`config.mk`:
```
export PLATFORM = ihp-sg13g2
export DESIGN_NAME = hazard_unit
export DESIGN_NICKNAME = d
export VERILOG_FILES = /design/src/rtl/hazard_unit.sv
export SDC_FILE = /design/constraint.sdc
export NUM_CORES = 1
export LEC_CHECK = 0
export BUFFER_PORTS_ARGS = -buffer_cell sg13g2_buf_2
export CAP_MARGIN = 20
export CORE_AREA = 18 18 81 84
export CTS_CLUSTER_DIAMETER = 120
export DETAILED_ROUTE_END_ITERATION = 6
export DIE_AREA = 0 0 99 102
export GPL_TIMING_DRIVEN = 0
export PLACE_DENSITY = 0.59
export SYNTH_ARGS = -nofsm -noshare
export SYNTH_HDL_FRONTEND = slang
export SYNTH_SLANG_ARGS = --single-unit
```
`constraint.sdc`:
```
create_clock -name clk -period 1.2 [get_ports clk]
set_clock_uncertainty 0.05 [all_clocks]
set_input_delay 0.06 -clock clk [delete_from_list [all_inputs] [get_ports clk]]
set_output_delay 0.06 -clock clk [all_outputs]
set_load 0.05 [all_outputs]
```
`src/rtl/hazard_unit.sv`:
```
// Pipeline hazard controller: load-use and HI/LO-occupancy stalls, taken-branch flushes.
// Optional stall/flush performance counters are built only when HAZARD_PERF_CNT_EN is defined.
module hazard_unit #(
    parameter int MULT_LATENCY = 4,
    parameter int DIV_LATENCY  = 32,
    parameter int CNT_W        = 16
) (
    input  logic             clk,
    input  logic             rst,
    input  logic             MemRead_out_from_EX,
    input  logic [4:0]       Rt_out_from_EX,
    input  logic [4:0]       Rs_out_from_IF,
    input  logic [4:0]       Rt_out_from_IF,
    input  logic             Uses_Rt_in_ID,
    input  logic             MulDiv_in_ID,
    input  logic             MulDiv_is_div,
    input  logic             MfHiLo_in_ID,
    input  logic             Branch_taken,
    output logic             PCWrite,
    output logic             IF_ID_Write,
    output logic             ID_EX_Bubble,
    output logic             IF_ID_Flush,
    output logic             MulDiv_busy,
    output logic             MulDiv_issue,
    output logic [CNT_W-1:0] stall_count,
    output logic [CNT_W-1:0] flush_count
);

    localparam int MAX_LAT = (MULT_LATENCY > DIV_LATENCY) ? MULT_LATENCY : DIV_LATENCY;
    localparam int LAT_W   = $clog2(MAX_LAT + 1);
    localparam logic [LAT_W-1:0] MULT_LAT_C = LAT_W'(MULT_LATENCY);
    localparam logic [LAT_W-1:0] DIV_LAT_C  = LAT_W'(DIV_LATENCY);

    logic [LAT_W-1:0] cnt_q, cnt_d;
    logic             load_use;
    logic             hilo_stall;
    logic             stall;
    logic             issue;

    assign MulDiv_busy = (cnt_q != '0);
    assign load_use    = MemRead_out_from_EX && (Rt_out_from_EX != 5'd0) &&
                         ((Rt_out_from_EX == Rs_out_from_IF) ||
                          (Uses_Rt_in_ID && (Rt_out_from_EX == Rt_out_from_IF)));
    assign hilo_stall  = MulDiv_busy && (MfHiLo_in_ID || MulDiv_in_ID);
    assign stall       = (load_use || hilo_stall) && !Branch_taken;
    assign issue       = MulDiv_in_ID && !stall && !Branch_taken;

    always_ff @(posedge clk) begin
        if (rst) begin
            cnt_q <= '0;
        end else begin
            cnt_q <= cnt_d;
        end
    end

    // A busy unit forces hilo_stall, so a load never collides with a decrement.
    always_comb begin
        cnt_d = cnt_q;
        if (issue) begin
            cnt_d = MulDiv_is_div ? DIV_LAT_C : MULT_LAT_C;
        end else if (cnt_q != '0) begin
            cnt_d = cnt_q - LAT_W'(1);
        end
    end

    always_comb begin
        PCWrite      = 1'b1;
        IF_ID_Write  = 1'b1;
        ID_EX_Bubble = 1'b0;
        IF_ID_Flush  = 1'b0;
        MulDiv_issue = 1'b0;
        if (!rst) begin
            if (Branch_taken) begin
                IF_ID_Flush  = 1'b1;
                ID_EX_Bubble = 1'b1;
            end else if (stall) begin
                PCWrite      = 1'b0;
                IF_ID_Write  = 1'b0;
                ID_EX_Bubble = 1'b1;
            end
            MulDiv_issue = issue;
        end
    end

`ifdef HAZARD_PERF_CNT_EN
    logic [CNT_W-1:0] stall_count_q, stall_count_d;
    logic [CNT_W-1:0] flush_count_q, flush_count_d;

    // Both counters saturate at all-ones rather than wrap.
    always_comb begin
        stall_count_d = stall_count_q;
        flush_count_d = flush_count_q;
        if (stall && !(&stall_count_q)) begin
            stall_count_d = stall_count_q + CNT_W'(1);
        end
        if (Branch_taken && !(&flush_count_q)) begin
            flush_count_d = flush_count_q + CNT_W'(1);
        end
    end

    always_ff @(posedge clk) begin
        if (rst) begin
            stall_count_q <= '0;
            flush_count_q <= '0;
        end else begin
            stall_count_q <= stall_count_d;
            flush_count_q <= flush_count_d;
        end
    end

    assign stall_count = stall_count_q;
    assign flush_count = flush_count_q;
`else
    assign stall_count = '0;
    assign flush_count = '0;
`endif

endmodule

```
Word-level counts from Yosys, hierarchy flattened
Cells that the tools add are included.
W data, S select, Z words.
- flip-flop bits (word level): 6
- bits in latches: 0
- RAM bits: 0
- ROM bits: 0
- bits of input ports: 23
- output and inout bits: 38
- word-level logic and storage cells: 31
- memories: 0
- add/sub/neg operators: 1
- multiply operators: 0
- div/mod/pow operators: 0
- $lt $le $gt $ge: 0
- eq/ne operators: 2
- shifts and indexed selects: 0
- muxes and demuxes: 12
- bitwise gates (word level): 0
- reduce and logical (&&, ||, !) cells: 15
- operators with widths (operator ; count):
    $mux W6 ; 3
    $eq A5 B5 Y1 ; 2
    $mux W1 ; 9
    $logic_and A1 B1 Y1 ; 7
    $reduce_bool A6 Y1 ; 1
    $sub A6 B1 Y6 const B ; 1
    $reduce_bool A5 Y1 ; 1
    $logic_or A1 B1 Y1 ; 3
    $logic_not A1 Y1 ; 2
    $reduce_bool A2 Y1 ; 1

Longest topological paths before layout
Gate-level depths: netlist of run 1.
- word-level depth: 10
- mapped depth: 7

Worst setup path before layout of run 1
OpenSTA, ideal clock, no wires.
- path type: register to output
- start point: register cnt_q[0]
- end point: output PCWrite
- arrival time: 1269 ps
- required time: 1090 ps
- slack: -179 ps
- stages on the path, launching flop included: 8
- buffers on the path: 1
- path through: dfrbpq_1 or4_2 nor2b_2 inv_2 o21ai_1 o21ai_1 nand3b_1 buf_1
- longest elaborated chain between the ends: 7
- RTL lines (element ; line ; text):
    from (decl) ; 34 ; logic [LAT_W-1:0] cnt_q, cnt_d;
    from (signal assigned) ; 52 ; cnt_q <= cnt_d;
    $reduce_bool A6 Y1 ; 40 ; assign MulDiv_busy = (cnt_q != '0);
    net MulDiv_busy ; 23 ; output logic MulDiv_busy,
    $logic_and A1 B1 Y1 ; 44 ; assign hilo_stall = MulDiv_busy && (MfHiLo_in_ID || MulDiv_in_ID);
    $logic_or A1 B1 Y1 ; 45 ; assign stall = (load_use || hilo_stall) && !Branch_taken;
    $logic_and A1 B1 Y1 ; 45 ;
    $mux W1 (3 in series) ; -- ;
    to (decl) ; 19 ; output logic PCWrite,
The timed path passes the listed nets, and every way through them passes these cells.

Final worst setup path of run 1
- start point: register cnt_q[1]
- end point: output PCWrite
- longest elaborated chain between the ends: 7
- RTL lines (element ; line ; text):
    $reduce_bool A6 Y1 ; 40 ;
    $logic_and A1 B1 Y1 ; 44 ;
    $logic_or A1 B1 Y1 ; 45 ;
    $logic_and A1 B1 Y1 ; 45 ;
    $mux W1 ; 76 ; end else if (stall) begin
    $mux W1 ; 73 ; if (Branch_taken) begin
    $mux W1 ; 72 ; if (!rst) begin
No other way between the ends.

==> results of run 1 <==
cells by family after synthesis:
| kind of cell | after synthesis |
|---|---|
| other | 2 |
| buffers and inverters | 38 |
| DFF | 6 |
| xor gates and xnor gates | 10 |
| and+or+nand+nor | 23 |
| AOI/OAI and AO/OA | 13 |
per-stage QoR:
stage | area [um2] | worst slack [ns] | instances | util
2_1_floorplan | 1357 | -0.06140 | 128 | -
6_report | 1764 | -0.03141 | 168 | 0.4398
3_3_place_gp | 1611 | 0.008702 | 156 | 0.4018
4_1_cts | 1709 | -0.03419 | 164 | 0.4262
5_1_grt | 1764 | -0.1062 | 168 | 0.4398
3_5_place_dp | 1611 | -0.0003106 | 156 | 0.4018
how the worst max path moves through the flow:
stage,endpoint,from,cells after the start
after CTS,PCWrite,cnt_q[3],8
final,PCWrite,cnt_q[1],8
after global placement,PCWrite,Rt_out_from_EX[3],8
after global routing,PCWrite,cnt_q[1],8
after floorplan,PCWrite,Rt_out_from_IF[4],6
after detailed placement,PCWrite,Rt_out_from_EX[3],8
final cells by class:
class	instances	area (um2)
Timing Repair Buffer	37	379.2
Clock buffer	3	27.22
Sequential cell	6	297.6
Inverter	5	32.66
Multi-Input combinational cell	46	504.4
Fill cell	265	2246
Buffer	33	246.8
Tie cell	38	275.8
layer usage:
| layer | vias to the layer above | part of all wire |
|---|---|---|
| Metal5 | - | 0 |
| Metal4 | 0 | 0.0023 |
| Metal3 | 3 | 0.47 |
| Metal2 | 247 | 0.53 |
| Metal1 | 385 | - |
worst min-delay path, delay by kind of cell:
kind / cells / cell delay (ns)
AO/OA/AOI/OAI: 1 / 0.05
buffers and inverters: 2 / 0.09
timing repair:
action / 4_1_cts / 5_1_grt
setup buffers: 5 / 4
setup endpoints to repair: 4 / 4
cloned: 0 / 0
hold endpoints to repair: 0 / 0
pin swaps: 3 / 2
gates resized for setup: 5 / 3
cells in the final DEF, fill, tap and decap left out, types with 2 or more instances in the layout:
master and instances:
buf_1 40, tielo 32, buf_2 28, xor2_1 9
nor2_1 7, o21ai_1 7, tiehi 6, inv_1 4
dfrbpq_1 4, buf_8 4, nor3_1 3, a21oi_1 3
and2_1 2, nand3b_1 2, nand2_1 2, dfrbpq_2 2
power by group through the flow:
stage                     logic (uW)  clock network [uW]  registers [uW]
after floorplan                  372                   0             349
final                            570                92.2             345
after global routing             616                 109             348
after CTS                        532                95.6             346
after detailed placement         470                   0             354
after global placement           467                   0             353
==> flow_summary_export.csv, run 1 <==
group,metric,value,unit
run_status,status,"finished with violations",
run_status,violations,"negative setup slack",
global_route,track_usage,0.04057,
clocking,clk_path_buf_depth,2,
synthesis,synth-simple-area-share,0.2131,
final_layout,nNetsFinal,193,
synthesis,synth.top_cell.area_share,0.2718,
final_layout,drive_above_1_share,0.2321,
die,start_util,0.2697,
sta,hold_viol_final,0,
final_layout,largest_reg_flops,6,
sta,setup_viol,3,
power,clockPowerShare,0.092,
sta,setup_slack,-0.03141,ns
route,wl_metal4,7,um
global_route,metal4_usage,0,
worst_setup_path,slowest_stage,"or4_2",
global_route,grt_max_degree,9,
placed_design,portBuffers,28,
die,tap_cells,0,
synthesis,synth_seq_area_share,0.2718,
worst_setup_path,cp.buffers_inverters,3,
synthesis,yosys.area_share.xor_xnor,0.1342,
clocking,cts_tree,"done",
die,die_x,99,um
route,finalWirelength,3021,um
sta,fin_tns_setup,-0.05629,ns
worst_setup_path,timing.rr.end,"cnt_q[5]",
power,p_int,597.6,uW
power,p_leak,0.1484,uW
power,swShare,0.4061,
clocking,clk_pin_slew,0.04,ns
synthesis,syn_inst,92,
power,irDropWorstVdd,2.281,mV
route,drt-metal2-wl,1595,um
global_route,grtUsagemetal3,0.07023,
worst_setup_path,reg2reg_depth,7,
sta,rsz0062_at_grt,"true",
power,p_comb_frac,0.566,
global_route,grt_pass1_vias,638,
sta,hold_slack,0.04946,ns
worst_setup_path,critPathLaunchType,"flop",
global_route,top_usage_layer,"Metal2",
worst_setup_path,crit_type,"flop to primary output",
synthesis,synth_area_leader_cell,"dfrbpq_1",
sta,slew_headroom,0.9322,
final_layout,diodes,0,
hold_path,hold_end,"cnt_q[5]",
worst_setup_path,worst-endpoint-arrival,1.12,ns
synthesis,syn_area,1081,um2
synthesis,synth_most_common_cell,"buf_1",
worst_setup_path,crit_top_cell,"o21ai_1",
final_layout,reg_top3,"cnt_q: 6 flops",
clocking,clockRootBuffer,"buf_2",
worst_setup_path,rr_startpoint,"cnt_q[1]",
synthesis,syn_avg_cell_area,11.75,um2
route,dr_wl_metal3,1419,um
route,drc,0,
global_route,metal2_usage,0.09403,
worst_setup_path,cp-end-kind,"primary output",
clocking,cts.htree.levels,1,
worst_setup_path,critPathTopFamily,"simple AND/OR/NAND/NOR gates",
die,coreArea,4010,um2
route,drt_iter0_drc,25,
clocking,cts_sinks,6,
global_route,grt_pass1_wl,4356,um
route,detail-route-antenna-nets,0,
worst_setup_path,cp_max_fo,3,
die,io_pins,61,
synthesis,synth_compound_area_frac,0.1191,
synthesis,synth_area_leaders,"dfrbpq_1 (27%), buf_1 (22%), xor2_1 (12%), o21ai_1 (5.9%), nor2_1 (4.7%)",
synthesis,synthFlopType,"dfrbpq_1",
placed_design,dp_hpwl,2668,um
clocking,insertion_delay,0.14,ns
sta,final_max_slew_viol_count,0,
worst_setup_path,crit_chain,"or4_2 > nor2b_2 > inv_4 > o21ai_1 > o21ai_1 > nand3b_1 > buf_4 > buf_8",
clocking,holdBufCountCts,0,
route,vias_per_cell,3.780,
sta,min_period,1.231,ns
worst_setup_path,rrSetupSlack,0.11,ns
power,seqPwrFrac,0.342,
sta,fin_crit_sh,1.026,
sta,fmax,0.8121,GHz
synthesis,synth_warnings,1,
power,p_sw,408.7,uW
hold_path,holdCritStartpoint,"MulDiv_is_div",
sta,drv_fanout,0,
final_layout,regMostFlops,"cnt_q",
synthesis,yosys_register_bits,6,
die,die_y,102,um
synthesis,synthMuxAreaShare,0,
power,power,1006,uW
worst_setup_path,cp.required,1.09,ns
route,vias,635,
synthesis,synth_comb_area_leader,"buffers and inverters",
power,powerDensity,570.7,nW/um2
final_layout,area_delta_synth_final,63.09,%
synthesis,synth_commonest_cells,"buf_1 (33), xor2_1 (9), nor2_1 (7), o21ai_1 (7), dfrbpq_1 (6)",
die,rows,17,
hold_path,min_path_cells,3,
clocking,numCtsBuffers,3,
global_route,overflow,0,
worst_setup_path,slowest_delay,0.25,ns
die,dieArea,10100,um2
job,maxCapViolations,0,
sta,tightest_slew,0.1700,ns
route,dr.pass1.iters,4,
hold_path,hp-class,"input pin to flop",
synthesis,synth.distinct_cells,25,
route,routedWlPerCell,17.98,um
placed_design,routabilityCongestion,0.5852,
global_route,antenna_found_initial,0,
No activity file was read; power rests on OpenSTA's default activity.
==> run 2, diff against run 1 <==
Settings changed: HOLD_SLACK_MARGIN from default to 0.12.
Clock period 1.2 ns to 1.5 ns, I/O delays scaled along.
==> flow_summary_export.csv, run 2 (synthesis results as in run 1) <==
group,metric,value,unit
clocking,clk_path_buf_depth,2,
worst_setup_path,cp-end-kind,"primary output",
final_layout,regMostFlops,"cnt_q",
sta,hold_viol_final,0,
clocking,cts_sinks,6,
clocking,numCtsBuffers,3,
clocking,holdBufCountCts,2,
power,p_leak,0.1536,uW
worst_setup_path,crit_type,"flop to primary output",
worst_setup_path,critPathLaunchType,"flop",
die,tap_cells,0,
final_layout,diodes,0,
sta,final_max_slew_viol_count,0,
worst_setup_path,worst-endpoint-arrival,1.25,ns
final_layout,nNetsFinal,186,
worst_setup_path,timing.rr.end,"cnt_q[5]",
final_layout,stdcell_count,161,
global_route,track_usage,0.04224,
final_layout,area_delta_synth_final,53.19,%
sta,min_period,1.372,ns
sta,fmax,0.7288,GHz
sta,slew_headroom,0.9315,
route,drt_iter0_drc,34,
placed_design,routabilityCongestion,0.5805,
die,rows,17,
clocking,insertion_delay,0.15,ns
die,io_pins,61,
global_route,grt_max_degree,9,
worst_setup_path,rrSetupSlack,0.38,ns
run_status,status,"finished clean",
clocking,clockRootBuffer,"buf_2",
final_layout,most-common-layout-cells,"buf_1 (33), tielo (32), buf_2 (31)",
power,irDropWorstVdd,2.197,mV
global_route,metal2_usage,0.1053,
power,powerDensity,442.9,nW/um2
die,dieArea,10100,um2
clocking,clk_pin_slew,0.04,ns
global_route,overflow,0,
die,die_x,99,um
hold_path,min_path_cells,4,
job,maxCapViolations,0,
worst_setup_path,cp_max_fo,5,
die,die_y,102,um
worst_setup_path,reg2reg_depth,6,
sta,tightest_slew,0.1718,ns
die,start_util,0.2697,
global_route,grtUsagemetal3,0.06615,
hold_path,hp-class,"input pin to flop",
route,routedWlPerCell,18.45,um
hold_path,hold_end,"cnt_q[2]",
clocking,cts_tree,"done",
sta,fin_tns_setup,0,ns
sta,drv_fanout,0,
clocking,ctsResizeCount,0,
route,dr.pass1.iters,3,
clocking,cts_setup_buffers,0,
sta,fin_crit_sh,0.9147,
worst_setup_path,cp.required,1.37,ns
global_route,grt_pass1_wl,4600,um
placed_design,place_inst,156,
worst_setup_path,rr_startpoint,"cnt_q[0]",
final_layout,largest_reg_flops,6,
global_route,grt_pass1_vias,691,
die,coreArea,4010,um2
final_layout,drive_above_1_share,0.2174,
placed_design,portBuffers,28,
sta,rsz0062_at_grt,"false",
route,drc,0,
final_layout,layout_commonest_cell,"buf_1",
global_route,metal4_usage,0.001410,
hold_path,holdCritStartpoint,"Branch_taken",
route,vias,637,
route,detail-route-antenna-nets,0,
final_layout,reg_top3,"cnt_q: 6 flops",
route,vias_per_cell,3.957,
global_route,antenna_found_initial,0,
sta,setup_viol,0,
clocking,cts.htree.levels,1,
global_route,top_usage_layer,"Metal2",
placed_design,dp_hpwl,2669,um
route,finalWirelength,2970,um
[run 2: area by class of cell]
type,count,area (um2)
clock buffer,3,27.22
tie,38,275.8
inverter,5,29.03
timing repair buffer,30,286.7
buffer,33,239.5
fill,262,2353
sequential,6,293.9
multi-input combinational,46,504.4
[run 2: how the worst max path moves through the flow]
stage                     cells after the start      end  slack [ns]  startpoint
after floorplan                               7  PCWrite        0.11    cnt_q[0]
after global placement                        8  PCWrite        0.30    cnt_q[0]
after detailed placement                      8  PCWrite        0.29    cnt_q[0]
after CTS                                     8  PCWrite        0.12    cnt_q[0]
after global routing                          8  PCWrite        0.01    cnt_q[0]
final                                         8  PCWrite        0.13    cnt_q[0]
[run 2: power by group]
part,total (uW),switching (uW),internal (uW)
registers,278,16.4,261
clock network,77.6,38.2,39.3
logic,378,259,119
[run 2: layer usage]
layer / routed length [um] / up-vias / share of wire
Metal2: 1647 / 258 / 0.55
Metal1: - / 371 / -
Metal5: 0 / - / 0
Metal4: 52 / 0 / 0.018
Metal3: 1270 / 8 / 0.43
[run 2: critical path, cell delays in order (launching register included)]
cell,delay (ns)
dfrbpq_1,0.21
or4_2,0.29
nor2b_2,0.09
inv_2,0.07
o21ai_1,0.06
o21ai_1,0.09
nand3b_1,0.07
buf_1,0.07
buf_2,0.14
[run 2: stage by stage]
stage	hold WS, ns	setup slack [ns]	cell area, um2	utilization	total power, uW
floorplan	0.07772	0.1058	1343	-	564.7
global placement	0.2129	0.3038	1597	0.3982	645.6
detailed placement	0.2155	0.2872	1597	0.3982	648.2
CTS	0.1443	0.1159	1657	0.4131	733.0
global route	0.1426	0.01473	1657	0.4131	776.9
finish	0.1352	0.1279	1657	0.4131	733.6
